### src/rtl/layer_argmax_if.sv
// Result bus between the argmax stage and its host: network completion and
// neuron outputs in, classification result and status out.
interface layer_argmax_if #(
    parameter int DATA_WIDTH = 32,
    parameter int NUM_UNITS  = 4,
    parameter int IDX_WIDTH  = 2
);
    logic                            done;
    logic [NUM_UNITS*DATA_WIDTH-1:0] layer_out;
    logic                            result_ack;
    logic                            result_valid;
    logic [IDX_WIDTH-1:0]            result_idx;
    logic [DATA_WIDTH-1:0]           result_val;
    logic [DATA_WIDTH-1:0]           result_margin;
    logic                            busy;
    logic                            overrun;
    logic [7:0]                      result_count;

    modport master (
        output done, layer_out, result_ack,
        input  result_valid, result_idx, result_val, result_margin,
               busy, overrun, result_count
    );

    modport slave (
        input  done, layer_out, result_ack,
        output result_valid, result_idx, result_val, result_margin,
               busy, overrun, result_count
    );
endinterface

### src/rtl/layer_argmax.sv
// Snapshots the final-layer outputs on a rising done, scans one unit per cycle
// for winner, value and margin over runner-up, and holds the result until acked.
module layer_argmax #(
    parameter int DATA_WIDTH = 32,
    parameter int NUM_UNITS  = 4,
    parameter int IDX_WIDTH  = 2
) (
    input  logic           clk,
    input  logic           reset,
    layer_argmax_if.slave  bus
);
    localparam logic signed [DATA_WIDTH-1:0] MOST_NEG = {1'b1, {(DATA_WIDTH-1){1'b0}}};
    localparam logic [IDX_WIDTH-1:0]         LAST_IDX = IDX_WIDTH'(NUM_UNITS - 1);

    typedef enum logic [1:0] {IDLE, SCAN, VALID} state_t;

    state_t                        state_reg;
    logic                          done_q_reg;
    logic                          done_event;
    logic                          capture;
    logic signed [DATA_WIDTH-1:0]  unit_in  [NUM_UNITS];
    logic signed [DATA_WIDTH-1:0]  snap_reg [NUM_UNITS];
    logic [IDX_WIDTH-1:0]          cnt_reg;
    logic signed [DATA_WIDTH-1:0]  cur_val;
    logic signed [DATA_WIDTH-1:0]  best_reg, best_next;
    logic signed [DATA_WIDTH-1:0]  second_reg, second_next;
    logic [IDX_WIDTH-1:0]          best_idx_reg, best_idx_next;
    logic [DATA_WIDTH-1:0]         margin_next;

    logic                          valid_reg;
    logic [IDX_WIDTH-1:0]          idx_reg;
    logic [DATA_WIDTH-1:0]         val_reg;
    logic [DATA_WIDTH-1:0]         margin_reg;
    logic                          busy_reg;
    logic                          overrun_reg;
    logic [7:0]                    count_reg;

    // done_q resets high so a done level held through reset is not an event.
    assign done_event = bus.done && !done_q_reg;
    assign capture    = done_event && (state_reg == IDLE) && !reset;

    generate
        for (genvar gi = 0; gi < NUM_UNITS; gi++) begin : g_snap
            assign unit_in[gi] = bus.layer_out[gi*DATA_WIDTH +: DATA_WIDTH];

            always_ff @(posedge clk) begin
                if (capture) begin
                    snap_reg[gi] <= unit_in[gi];
                end
            end
        end
    endgenerate

    assign cur_val = snap_reg[cnt_reg];

    always_comb begin
        best_next     = best_reg;
        second_next   = second_reg;
        best_idx_next = best_idx_reg;
        if (cnt_reg == '0) begin
            best_next     = cur_val;
            second_next   = MOST_NEG;
            best_idx_next = '0;
        end else if (cur_val > best_reg) begin
            second_next   = best_reg;
            best_next     = cur_val;
            best_idx_next = cnt_reg;
        end else if (cur_val > second_reg) begin
            second_next   = cur_val;
        end
    end

    // best >= second always holds, so the true difference is non-negative and
    // fits DATA_WIDTH unsigned bits; the low bits of the wide result are exact.
    assign margin_next = best_next - second_next;

    always_ff @(posedge clk) begin
        if (reset) begin
            state_reg    <= IDLE;
            done_q_reg   <= 1'b1;
            cnt_reg      <= '0;
            best_reg     <= '0;
            second_reg   <= '0;
            best_idx_reg <= '0;
            valid_reg    <= 1'b0;
            idx_reg      <= '0;
            val_reg      <= '0;
            margin_reg   <= '0;
            busy_reg     <= 1'b0;
            overrun_reg  <= 1'b0;
            count_reg    <= '0;
        end else begin
            done_q_reg <= bus.done;
            if (done_event && (state_reg != IDLE)) begin
                overrun_reg <= 1'b1;
            end
            case (state_reg)
                IDLE: begin
                    if (done_event) begin
                        state_reg <= SCAN;
                        cnt_reg   <= '0;
                        busy_reg  <= 1'b1;
                    end
                end
                SCAN: begin
                    best_reg     <= best_next;
                    second_reg   <= second_next;
                    best_idx_reg <= best_idx_next;
                    cnt_reg      <= cnt_reg + IDX_WIDTH'(1);
                    if (cnt_reg == LAST_IDX) begin
                        idx_reg    <= best_idx_next;
                        val_reg    <= best_next;
                        margin_reg <= margin_next;
                        valid_reg  <= 1'b1;
                        state_reg  <= VALID;
                    end
                end
                VALID: begin
                    if (bus.result_ack) begin
                        valid_reg <= 1'b0;
                        busy_reg  <= 1'b0;
                        count_reg <= count_reg + 8'd1;
                        state_reg <= IDLE;
                    end
                end
                default: state_reg <= IDLE;
            endcase
        end
    end

    assign bus.result_valid  = valid_reg;
    assign bus.result_idx    = idx_reg;
    assign bus.result_val    = val_reg;
    assign bus.result_margin = margin_reg;
    assign bus.busy          = busy_reg;
    assign bus.overrun       = overrun_reg;
    assign bus.result_count  = count_reg;
endmodule

### src/flat_wrapper.sv
// flat-port wrapper written by rule: the top's interface ports become plain ports
module layer_argmax_flat 
#(
    parameter int DATA_WIDTH = 32,
    parameter int NUM_UNITS  = 4,
    parameter int IDX_WIDTH  = 2
)
  (clk, reset, bus_done, bus_layer_out, bus_result_ack, bus_result_valid, bus_result_idx, bus_result_val, bus_result_margin, bus_busy, bus_overrun, bus_result_count);
  layer_argmax_if #(.DATA_WIDTH(DATA_WIDTH), .NUM_UNITS(NUM_UNITS), .IDX_WIDTH(IDX_WIDTH)) bus_i ();
  input  logic clk;
  input  logic reset;
  input wire logic [$bits(bus_i.done)-1:0] bus_done;
  input wire logic [$bits(bus_i.layer_out)-1:0] bus_layer_out;
  input wire logic [$bits(bus_i.result_ack)-1:0] bus_result_ack;
  output wire logic [$bits(bus_i.result_valid)-1:0] bus_result_valid;
  output wire logic [$bits(bus_i.result_idx)-1:0] bus_result_idx;
  output wire logic [$bits(bus_i.result_val)-1:0] bus_result_val;
  output wire logic [$bits(bus_i.result_margin)-1:0] bus_result_margin;
  output wire logic [$bits(bus_i.busy)-1:0] bus_busy;
  output wire logic [$bits(bus_i.overrun)-1:0] bus_overrun;
  output wire logic [$bits(bus_i.result_count)-1:0] bus_result_count;
  assign bus_i.done = bus_done;
  assign bus_i.layer_out = bus_layer_out;
  assign bus_i.result_ack = bus_result_ack;
  assign bus_result_valid = bus_i.result_valid;
  assign bus_result_idx = bus_i.result_idx;
  assign bus_result_val = bus_i.result_val;
  assign bus_result_margin = bus_i.result_margin;
  assign bus_busy = bus_i.busy;
  assign bus_overrun = bus_i.overrun;
  assign bus_result_count = bus_i.result_count;
  layer_argmax #(.DATA_WIDTH(DATA_WIDTH), .NUM_UNITS(NUM_UNITS), .IDX_WIDTH(IDX_WIDTH)) u_core (.clk(clk), .reset(reset), .bus(bus_i));
endmodule
### config.mk
export PLATFORM = asap7
export DESIGN_NAME = layer_argmax_flat
export DESIGN_NICKNAME = d
export VERILOG_FILES = /design/src/rtl/layer_argmax_if.sv /design/src/rtl/layer_argmax.sv /design/src/flat_wrapper.sv
export SDC_FILE = /design/constraint.sdc
export NUM_CORES = 1
export LEC_CHECK = 0
export BUFFER_PORTS_ARGS = -buffer_cell BUFx2_ASAP7_75t_R
export CAP_MARGIN = 20
export CORE_ASPECT_RATIO = 0.7
export CORE_UTILIZATION = 45
export CORNER = BC
export DETAILED_ROUTE_END_ITERATION = 7
export GPL_ROUTABILITY_DRIVEN = 0
export HOLD_SLACK_MARGIN = 6.0
export PLACE_DENSITY = 0.64
export SYNTH_ARGS = -nofsm -noshare
export SYNTH_HDL_FRONTEND = slang
export SYNTH_SLANG_ARGS = --single-unit
### constraint.sdc
# times in ps, capacitances in fF
create_clock -name clk -period 960 [get_ports clk]
set_input_delay 48 -clock clk [delete_from_list [all_inputs] [get_ports clk]]
set_output_delay 48 -clock clk [all_outputs]
set_load 2 [all_outputs]
==> metrics.cfg, run 1 <==
[cts]
cts_tree=built
ctsResizeCount=0
cts-root-buf=BUFx8
clockBufferDepth=3
cts_max_level=1
cts-buffers-inserted=16
cts.reportedPaths.clkPinSlew_ps=17
clock-sinks=278
clock_latency_ps=69

[cells_and_area]
antenna_cells=0
largest_reg_flops=128
final_nets=2649
final_cell_area_um2=304
area_growth_pct=12.4
utilization_pct=51.4
drive_gt1_share_pct=41.6

[synth]
synth_commonest_cells=DFFHQNx1 (278), AO21x1 (231), NAND2x1 (210)
ys.flop_type=DFFHQNx1
syn_area_per_cell_um2=0.123
seq_area_frac_synth_pct=30.0
yosys_register_bits=278
async_flop_share_pct=0
yosys.cell_count.top_type=DFFHQNx1
yosys_warnings=1
synth.area.top_cells=DFFHQNx1 (30%), AO21x1 (7.5%), OA211x2 (7.0%)
yosysTopAreaCellShare_pct=30.0
synth.distinct_cells=50
synthCells=2198
synth_top_area_cell=DFFHQNx1
synth_fp_nets=2331
syn_area_um2=270

[critical_path]
cp.required_ps=1018
reg2reg_setup_slack_ps=198
reg2reg_depth=20
worstSetupPathType=reg -> reg
cp.arrival_ps=820
crit_path_start_kind=register
crit_path_end=u_core.bus.result_margin[30]
r2r-end=u_core.bus.result_margin[30]
path_max_fanout=95
crit_path_end_kind=register

[place]
portBuffers=208
placed_area_um2=280
dp_hpwl_um=5300

[floorplan]
rows=75
ios=209
die_w_um=31.3
die_y_um=22.5
die-area_um2=704
fp.coreArea_um2=592
start_util_pct=45.7

[timing]
finalHoldViolations=0
setup_tns_ps=0
finalCriticalPeriod_ps=762
worst_pin_slew_ps=309
slew_headroom_pct=3.29
setup_viol=0
rsz0062_at_grt=false
clock-skew-final_ps=8.67
fin_crit_sh_pct=79.4
drv_slew=0
clock.fmax_mhz=1310

[drt]
viasPerCell=8.14
dr_total_vias=22081
wl_per_cell_um=2.69
ant_nets=0
totalWireLength_um=7300
firstDrtPassIters=4
drc=0
first_iter_violations=535

[status]
outcome=finished clean

[global_route]
grt_pass1_wl_um=10900
grt_max_degree=136
grt_overflow=0
grt_util_all_layers_pct=12.1
grt_pass1_vias=20392

[flow_run]
maxCapViolCount=0

[power]
p_int_uw=1100
p_sw_share_pct=37.2
p_switching_uw=653
power.total_uw=1750
seqPwrFrac_pct=32.3
irDropWorstVdd_mv=2.02
pwr-share-clk_pct=19.3
power.density_nw_per_um2=5770
p_comb_share_pct=48.4
leakage_uw=0.199

[min_path]
hp-class=in -> reg

[routing by layer]
layer	global-route usage [%]	wire [um]
M3	25.9	3690
M4	2.98	720
M5	2.31	254
M2	27.1	2630
M6	0	0
M7	0.0478	3
[worst min path at each step]
stage,start,end,slack (ps),cells after the start
after floorplan,u_core.bus.busy,u_core.bus.busy,34,1
after global placement,u_core.bus.busy,u_core.bus.busy,35,1
after detailed placement,u_core.bus.busy,u_core.bus.busy,35,1
after CTS,bus_layer_out[63],u_core.snap_reg[1][31],6,3
after global routing,bus_layer_out[120],u_core.snap_reg[3][24],6,3
final,bus_layer_out[20],u_core.snap_reg[0][20],9,3
[layout by cell type (no fill, tap or decap), types with 4 or more instances in the layout]
cell / n
AOI211x1: 19
XNOR2x1: 4
INVx1: 201
BUFx3: 15
XOR2x2: 13
DFFHQNx1: 277
AO22x1: 12
NAND2x2: 4
AND5x1: 14
AO221x1: 16
AO211x2: 32
OR3x1: 121
NAND3x1: 13
OA211x2: 163
NOR3x1: 5
BUFx2: 435
NOR2x1: 109
XNOR2x2: 59
AOI21x1: 35
AOI221x1: 9
OA21x2: 81
OR2x2: 35
OR5x1: 5
AO32x1: 42
OA222x2: 4
BUFx16f: 14
AND3x1: 61
AND4x1: 21
AOI22x1: 11
NAND2x1: 210
AND2x2: 120
MAJx2: 34
AO21x1: 231
OAI21x1: 47
OR4x1: 12
[per-stage QoR]
stage          setup slack, ps  hold slack (ps)  std cells
2_1_floorplan              345             34.2       2198
3_3_place_gp               231             35.3       2460
3_5_place_dp               225             35.4       2460
4_1_cts                    228             6.10       2704
5_1_grt                    189             6.03       2714
6_report                   198             8.67       2714
[cell type report]
type | instances | area, um2
repair buffers | 451 | 33.2
flip-flops and latches | 278 | 81.1
clock buffers | 20 | 5.44
well taps | 188 | 5.48
fillers | 3012 | 288
clock inverters | 8 | 1.47
inverters | 203 | 8.91
multi-input cells | 1566 | 168
[timing repair]
action	4_1_cts	5_1_grt
endpoints found under the hold margin	133	10
hold buffers	216	10
setup buffers	0	0
setup endpoints to repair	0	0
[worst max-delay path, stage by stage (launching register included)]
cell and delay [ps]:
DFFHQNx2 47, BUFx6f 30, AND2x2 40, AOI21x1 10, AO21x1 35, XNOR2x2 29, AND4x1 21, AND5x1 30
AO32x1 50, NAND2x2 46, NAND2x2 42, BUFx3 37, AO32x1 49, XOR2x2 37, NAND2x1 14, NOR2x1 21
INVx1 15, OR3x1 23, OA221x2 29, NAND3x1 11, AND3x2 22
[kinds of logic (layout without fill, tap and decap cells)]
family,count (synthesis),in the layout,synth area share [%]
DFF,278,278,30.0
and+or+nand+nor,740,740,25.1
adders and majority gates,35,35,1.73
AOI/OAI and AO/OA,715,715,30.8
xor gates and xnor gates,76,76,4.53
buffers and inverters,354,682,7.86
[power by group through the flow]
| stage | Combinational, uW | Clock [uW] | Sequential, uW |
|---|---|---|---|
| after floorplan | 729 | 0 | 574 |
| after detailed placement | 817 | 0 | 581 |
| after global placement | 814 | 0 | 581 |
| final | 850 | 339 | 566 |
| after global routing | 877 | 355 | 569 |
| after CTS | 839 | 344 | 567 |
(Power assumes the default switching activity.)
==> run 2: changes to the inputs <==
==> constraint.sdc (replaced) <==
# times in ps, capacitances in fF
create_clock -name clk -period 722 [get_ports clk]
set_input_delay 36.1 -clock clk [delete_from_list [all_inputs] [get_ports clk]]
set_output_delay 36.1 -clock clk [all_outputs]
set_load 2 [all_outputs]
==> metrics.cfg, run 2 (synthesized netlist as in run 1, its figures left out) <==
[cts]
hold_buffers=350
cts.reportedPaths.clkPinSlew_ps=17
cts-root-buf=BUFx8
clock_latency_ps=70
post_cts.repair.setup_buffers=0
cts-buffers-inserted=16
clockBufferDepth=3
cts_tree=built
clock-sinks=278
ctsResizeCount=0
cts_max_level=1

[critical_path]
crit_path_start_kind=register
path_delay_family=simple AND/OR/NAND/NOR gates
reg2reg_depth=24
cp.required_ps=780
cp_num_buf_inv=3
path_max_fanout=64
crit_path_end_kind=register
crit_path_end=u_core.bus.result_margin[30]
worstSetupPathType=reg -> reg
critPathSlowestCell=DFFHQNx2
r2r-end=u_core.bus.result_margin[30]
cp.arrival_ps=752
reg2reg_setup_slack_ps=28
crit_cells=24
crit_chain=BUFx6f -> BUFx6f -> AND2x2 -> AO211x2 -> AND2x2 -> XNOR2x2 -> AND5x1 -> AND4x1 -> OR3x1 -> AO221x2 -> NAND2x2 -> AO21x1 -> FAx1 -> INVx1 -> AND3x1 -> AO32x1 -> OR5x1 -> OA211x2 -> OR4x1 -> AO21x1 -> AO21x2 -> OA221x2 -> NAND3x1 -> AND3x2
critical_path.max_stage_delay_ps=47

[min_path]
hold_start=bus_layer_out[80]
hp-class=in -> reg

[global_route]
grt_overflow=0
grt_max_degree=90
grt_pass1_vias=21215
grt_pass1_wl_um=11200
grt_util_all_layers_pct=12.5

[drt]
viasPerCell=8.02
totalWireLength_um=7550
drc=0
topRoutingLayerUsed=M5
ant_nets=0
wl_per_cell_um=2.64
dr_total_vias=22907
first_iter_violations=768
firstDrtPassIters=6
wl_m3_um=3840
wl_m2_um=2660
m4_length_um=780

[place]
placed_area_um2=282
post-place-ws_ps=49.6
portBuffers=208
dp_hpwl_um=5370

[timing]
fin_crit_sh_pct=96.2
finalCriticalPeriod_ps=694
worst_pin_slew_ps=209
drv_slew=0
setup_viol=0
layout_setup_ws_ps=27.8
setup_tns_ps=0
rsz0062_at_grt=false
hold_slack_ps=6.84
slew_headroom_pct=34.6
clock-skew-final_ps=7.87
finalHoldViolations=0
clock.fmax_mhz=1440

[cells_and_area]
area_growth_pct=16.4
multiInputGateArea_um2=168
final_nets=2791
antenna_cells=0
largest_reg_flops=128
final_common_cell=BUFx2
layout.area.seq_um2=81.1
final_cell_area_um2=315
fill_cells=3103
final_cell_mix=BUFx2 (564), DFFHQNx1 (277), AO21x1 (231)
drive_gt1_share_pct=44.7

[floorplan]
die-area_um2=704
fp.coreArea_um2=592
rows=75
die_y_um=22.5
die_w_um=31.3
start_util_pct=45.7
ios=209

[power]
leakage_uw=0.207
irDropWorstVdd_mv=3.00
power.density_nw_per_um2=7630
power.total_uw=2400

[status]
outcome=finished clean

[flow_run]
maxCapViolCount=0

## run 2: routing by layer
metal / GRT usage [%] / up-vias
M7: 0 / -
M6: 0 / 0
M5: 2.32 / 0
M4: 2.85 / 277
M3: 27.1 / 1592
M2: 28.1 / 12389
M1: - / 8649
## run 2: worst min-delay path by stage
stage,endpoint,depth (start not counted),slack (ps)
final,u_core.snap_reg[2][16],4,7
after global routing,u_core.snap_reg[1][20],4,6
after CTS,u_core.snap_reg[2][5],4,6
after detailed placement,u_core.bus.busy,1,36
after global placement,u_core.bus.busy,1,35
after floorplan,u_core.bus.busy,1,34
## run 2: layout make-up
type,count,area share [%]
Clock buffer,22,1.85
Multi-Input combinational cell,1566,53.5
Tap cell,188,1.74
Inverter,203,2.83
Timing Repair Buffer,593,14.0
Sequential cell,278,25.8
Clock inverter,6,0.320
## run 2: tightest hold or removal path: cells and delay by family
kind	cells	cell delay, ps
AOI/OAI and AO/OA	1	16
buffers and inverters	3	34
## run 2: stage by stage
step,std cells,util (%)
floorplan,2198,-
global placement,2474,47.7
detailed placement,2474,47.7
CTS,2852,53.1
global route,2856,53.2
finish,2856,53.2
## run 2: power breakdown
group	switching, uW	internal (uW)	total (uW)
Clock	228	231	458
Sequential	59.0	694	753
Combinational	596	591	1190
==> run 3: changes to the inputs <==
==> constraint.sdc (replaced) <==
# times in ps, capacitances in fF
create_clock -name clk -period 722 [get_ports clk]
set_input_delay 72.2 -clock clk [delete_from_list [all_inputs] [get_ports clk]]
set_output_delay 72.2 -clock clk [all_outputs]
set_load 2 [all_outputs]
==> metrics.cfg, run 3 (synthesized netlist as in run 1, its figures left out) <==
[status]
outcome=finished clean

[floorplan]
ios=209
die-area_um2=704
fp.coreArea_um2=592
die_w_um=31.3
rows=75
die_y_um=22.5
start_util_pct=45.7

[timing]
clock-skew-final_ps=6.84
hold_slack_ps=15.3
setup_tns_ps=0
fin_crit_sh_pct=94.4
clock.fmax_mhz=1470
worst_pin_slew_ps=244
finalHoldViolations=0
setup_viol=0
rsz0062_at_grt=false
drv_slew=0
slew_headroom_pct=23.8
finalCriticalPeriod_ps=682

[drt]
viasPerCell=8.46
wl_m3_um=3620
drc=0
totalWireLength_um=7200
first_iter_violations=540
wl_per_cell_um=2.88
ant_nets=0
m4_length_um=740
firstDrtPassIters=5
wl_m2_um=2590
dr_total_vias=21156

[critical_path]
path_delay_family=simple AND/OR/NAND/NOR gates
critical_path.max_stage_delay_ps=46
path_max_fanout=64
reg2reg_depth=23
crit_path_end_kind=register
critPathSlowestCell=DFFHQNx2
cp.required_ps=780
crit_chain=BUFx6f -> AND2x2 -> AO211x2 -> NAND2x1 -> OA222x2 -> AND5x1 -> AND4x1 -> AO32x1 -> NAND2x2 -> AND3x1 -> AO21x1 -> FAx1 -> INVx1 -> AND3x1 -> AO32x1 -> OR5x1 -> OA211x2 -> OR4x1 -> AO21x1 -> AO21x2 -> OA221x2 -> NAND3x1 -> AND3x2
cp.arrival_ps=740
reg2reg_setup_slack_ps=40
r2r-end=u_core.bus.result_margin[30]
crit_path_start_kind=register
cp_num_buf_inv=2
worstSetupPathType=reg -> reg

[cts]
cts.reportedPaths.clkPinSlew_ps=16
cts-buffers-inserted=16
clock_latency_ps=68
hold_buffers=0
post_cts.repair.setup_buffers=0
cts-root-buf=BUFx8
cts_tree=built
cts_max_level=1
clock-sinks=278
ctsResizeCount=0
clockBufferDepth=3

[global_route]
m2_usage_pct=26.6
grt_max_degree=90
top_usage_layer=M2
grt_pass1_vias=19186
grtUsagem3_pct=25.4
grt_use_m4_pct=3.18
grt_util_all_layers_pct=11.8
grt_overflow=0
grt_pass1_wl_um=10600

[power]
power.density_nw_per_um2=8090
irDropWorstVdd_mv=2.65
leakage_uw=0.192

[cells_and_area]
area_growth_pct=6.95
largest_reg_flops=128
antenna_cells=0
drive_gt1_share_pct=36.2
final_nets=2435
final_cell_mix=DFFHQNx1 (277), AO21x1 (231), NAND2x1 (210)
final_common_cell=DFFHQNx1

[min_path]
min_to=u_core.snap_reg[0][29]
hold_depth=2
hp-class=in -> reg
hold_start=bus_layer_out[29]

[place]
portBuffers=208
dp_hpwl_um=5350

[flow_run]
maxCapViolCount=0

run 3: layout make-up:
class,instances,area (um2)
timing repair buffer,237,18.1
clock buffer,21,6.24
clock inverter,7,1.14
sequential,278,81.1
inverter,203,8.91
tap,188,5.48
fill,3099,302
multi-input combinational,1566,168
run 3: power breakdown:
part	switching [uW]	total [uW]	internal, uW
clock	229	482	253
combinational	572	1100	532
sequential	59.2	753	694
run 3: how the worst max path moves through the flow:
stage	end	startpoint	slack, ps	depth (start not counted)
after floorplan	u_core.bus.result_margin[30]	register	107	25
after global placement	u_core.bus.result_margin[30]	register	54	24
after detailed placement	u_core.bus.result_margin[30]	register	49	24
after CTS	u_core.bus.result_margin[30]	register	53	24
after global routing	u_core.bus.result_margin[30]	register	28	23
final	u_core.bus.result_margin[30]	register	40	23
run 3: per-layer routing:
| layer | up-vias | share of wire [%] |
|---|---|---|
| M1 | 7936 | - |
| M2 | 11489 | 36 |
| M3 | 1446 | 50 |
| M4 | 278 | 10 |
| M5 | 7 | 3.4 |
| M6 | 0 | 0.13 |
| M7 | - | 0 |
run 3: worst register-to-register path, stage by stage, from the launching register on:
cell and delay (ps):
DFFHQNx2 46, BUFx6f 27, AND2x2 58, AO211x2 21, NAND2x1 20, OA222x2 33, AND5x1 34, AND4x1 36
AO32x1 33, NAND2x2 17, AND3x1 19, AO21x1 28, FAx1 38, INVx1 14, AND3x1 17, AO32x1 23
OR5x1 37, OA211x2 27, OR4x1 32, AO21x1 22, AO21x2 25, OA221x2 33, NAND3x1 12, AND3x2 23
run 3: through the flow:
stage / std cells / power [uW] / instance area (um2) / worst slack (ps) / util, %
after floorplan: 2198 / 1730 / 270 / 107 / -
after global placement: 2472 / 1860 / 282 / 53.5 / 47.6
after detailed placement: 2472 / 1860 / 282 / 48.9 / 47.6
after CTS: 2500 / 2340 / 289 / 53.4 / 48.9
after global routing: 2500 / 2400 / 289 / 28.2 / 48.9
final: 2500 / 2340 / 289 / 40.2 / 48.9
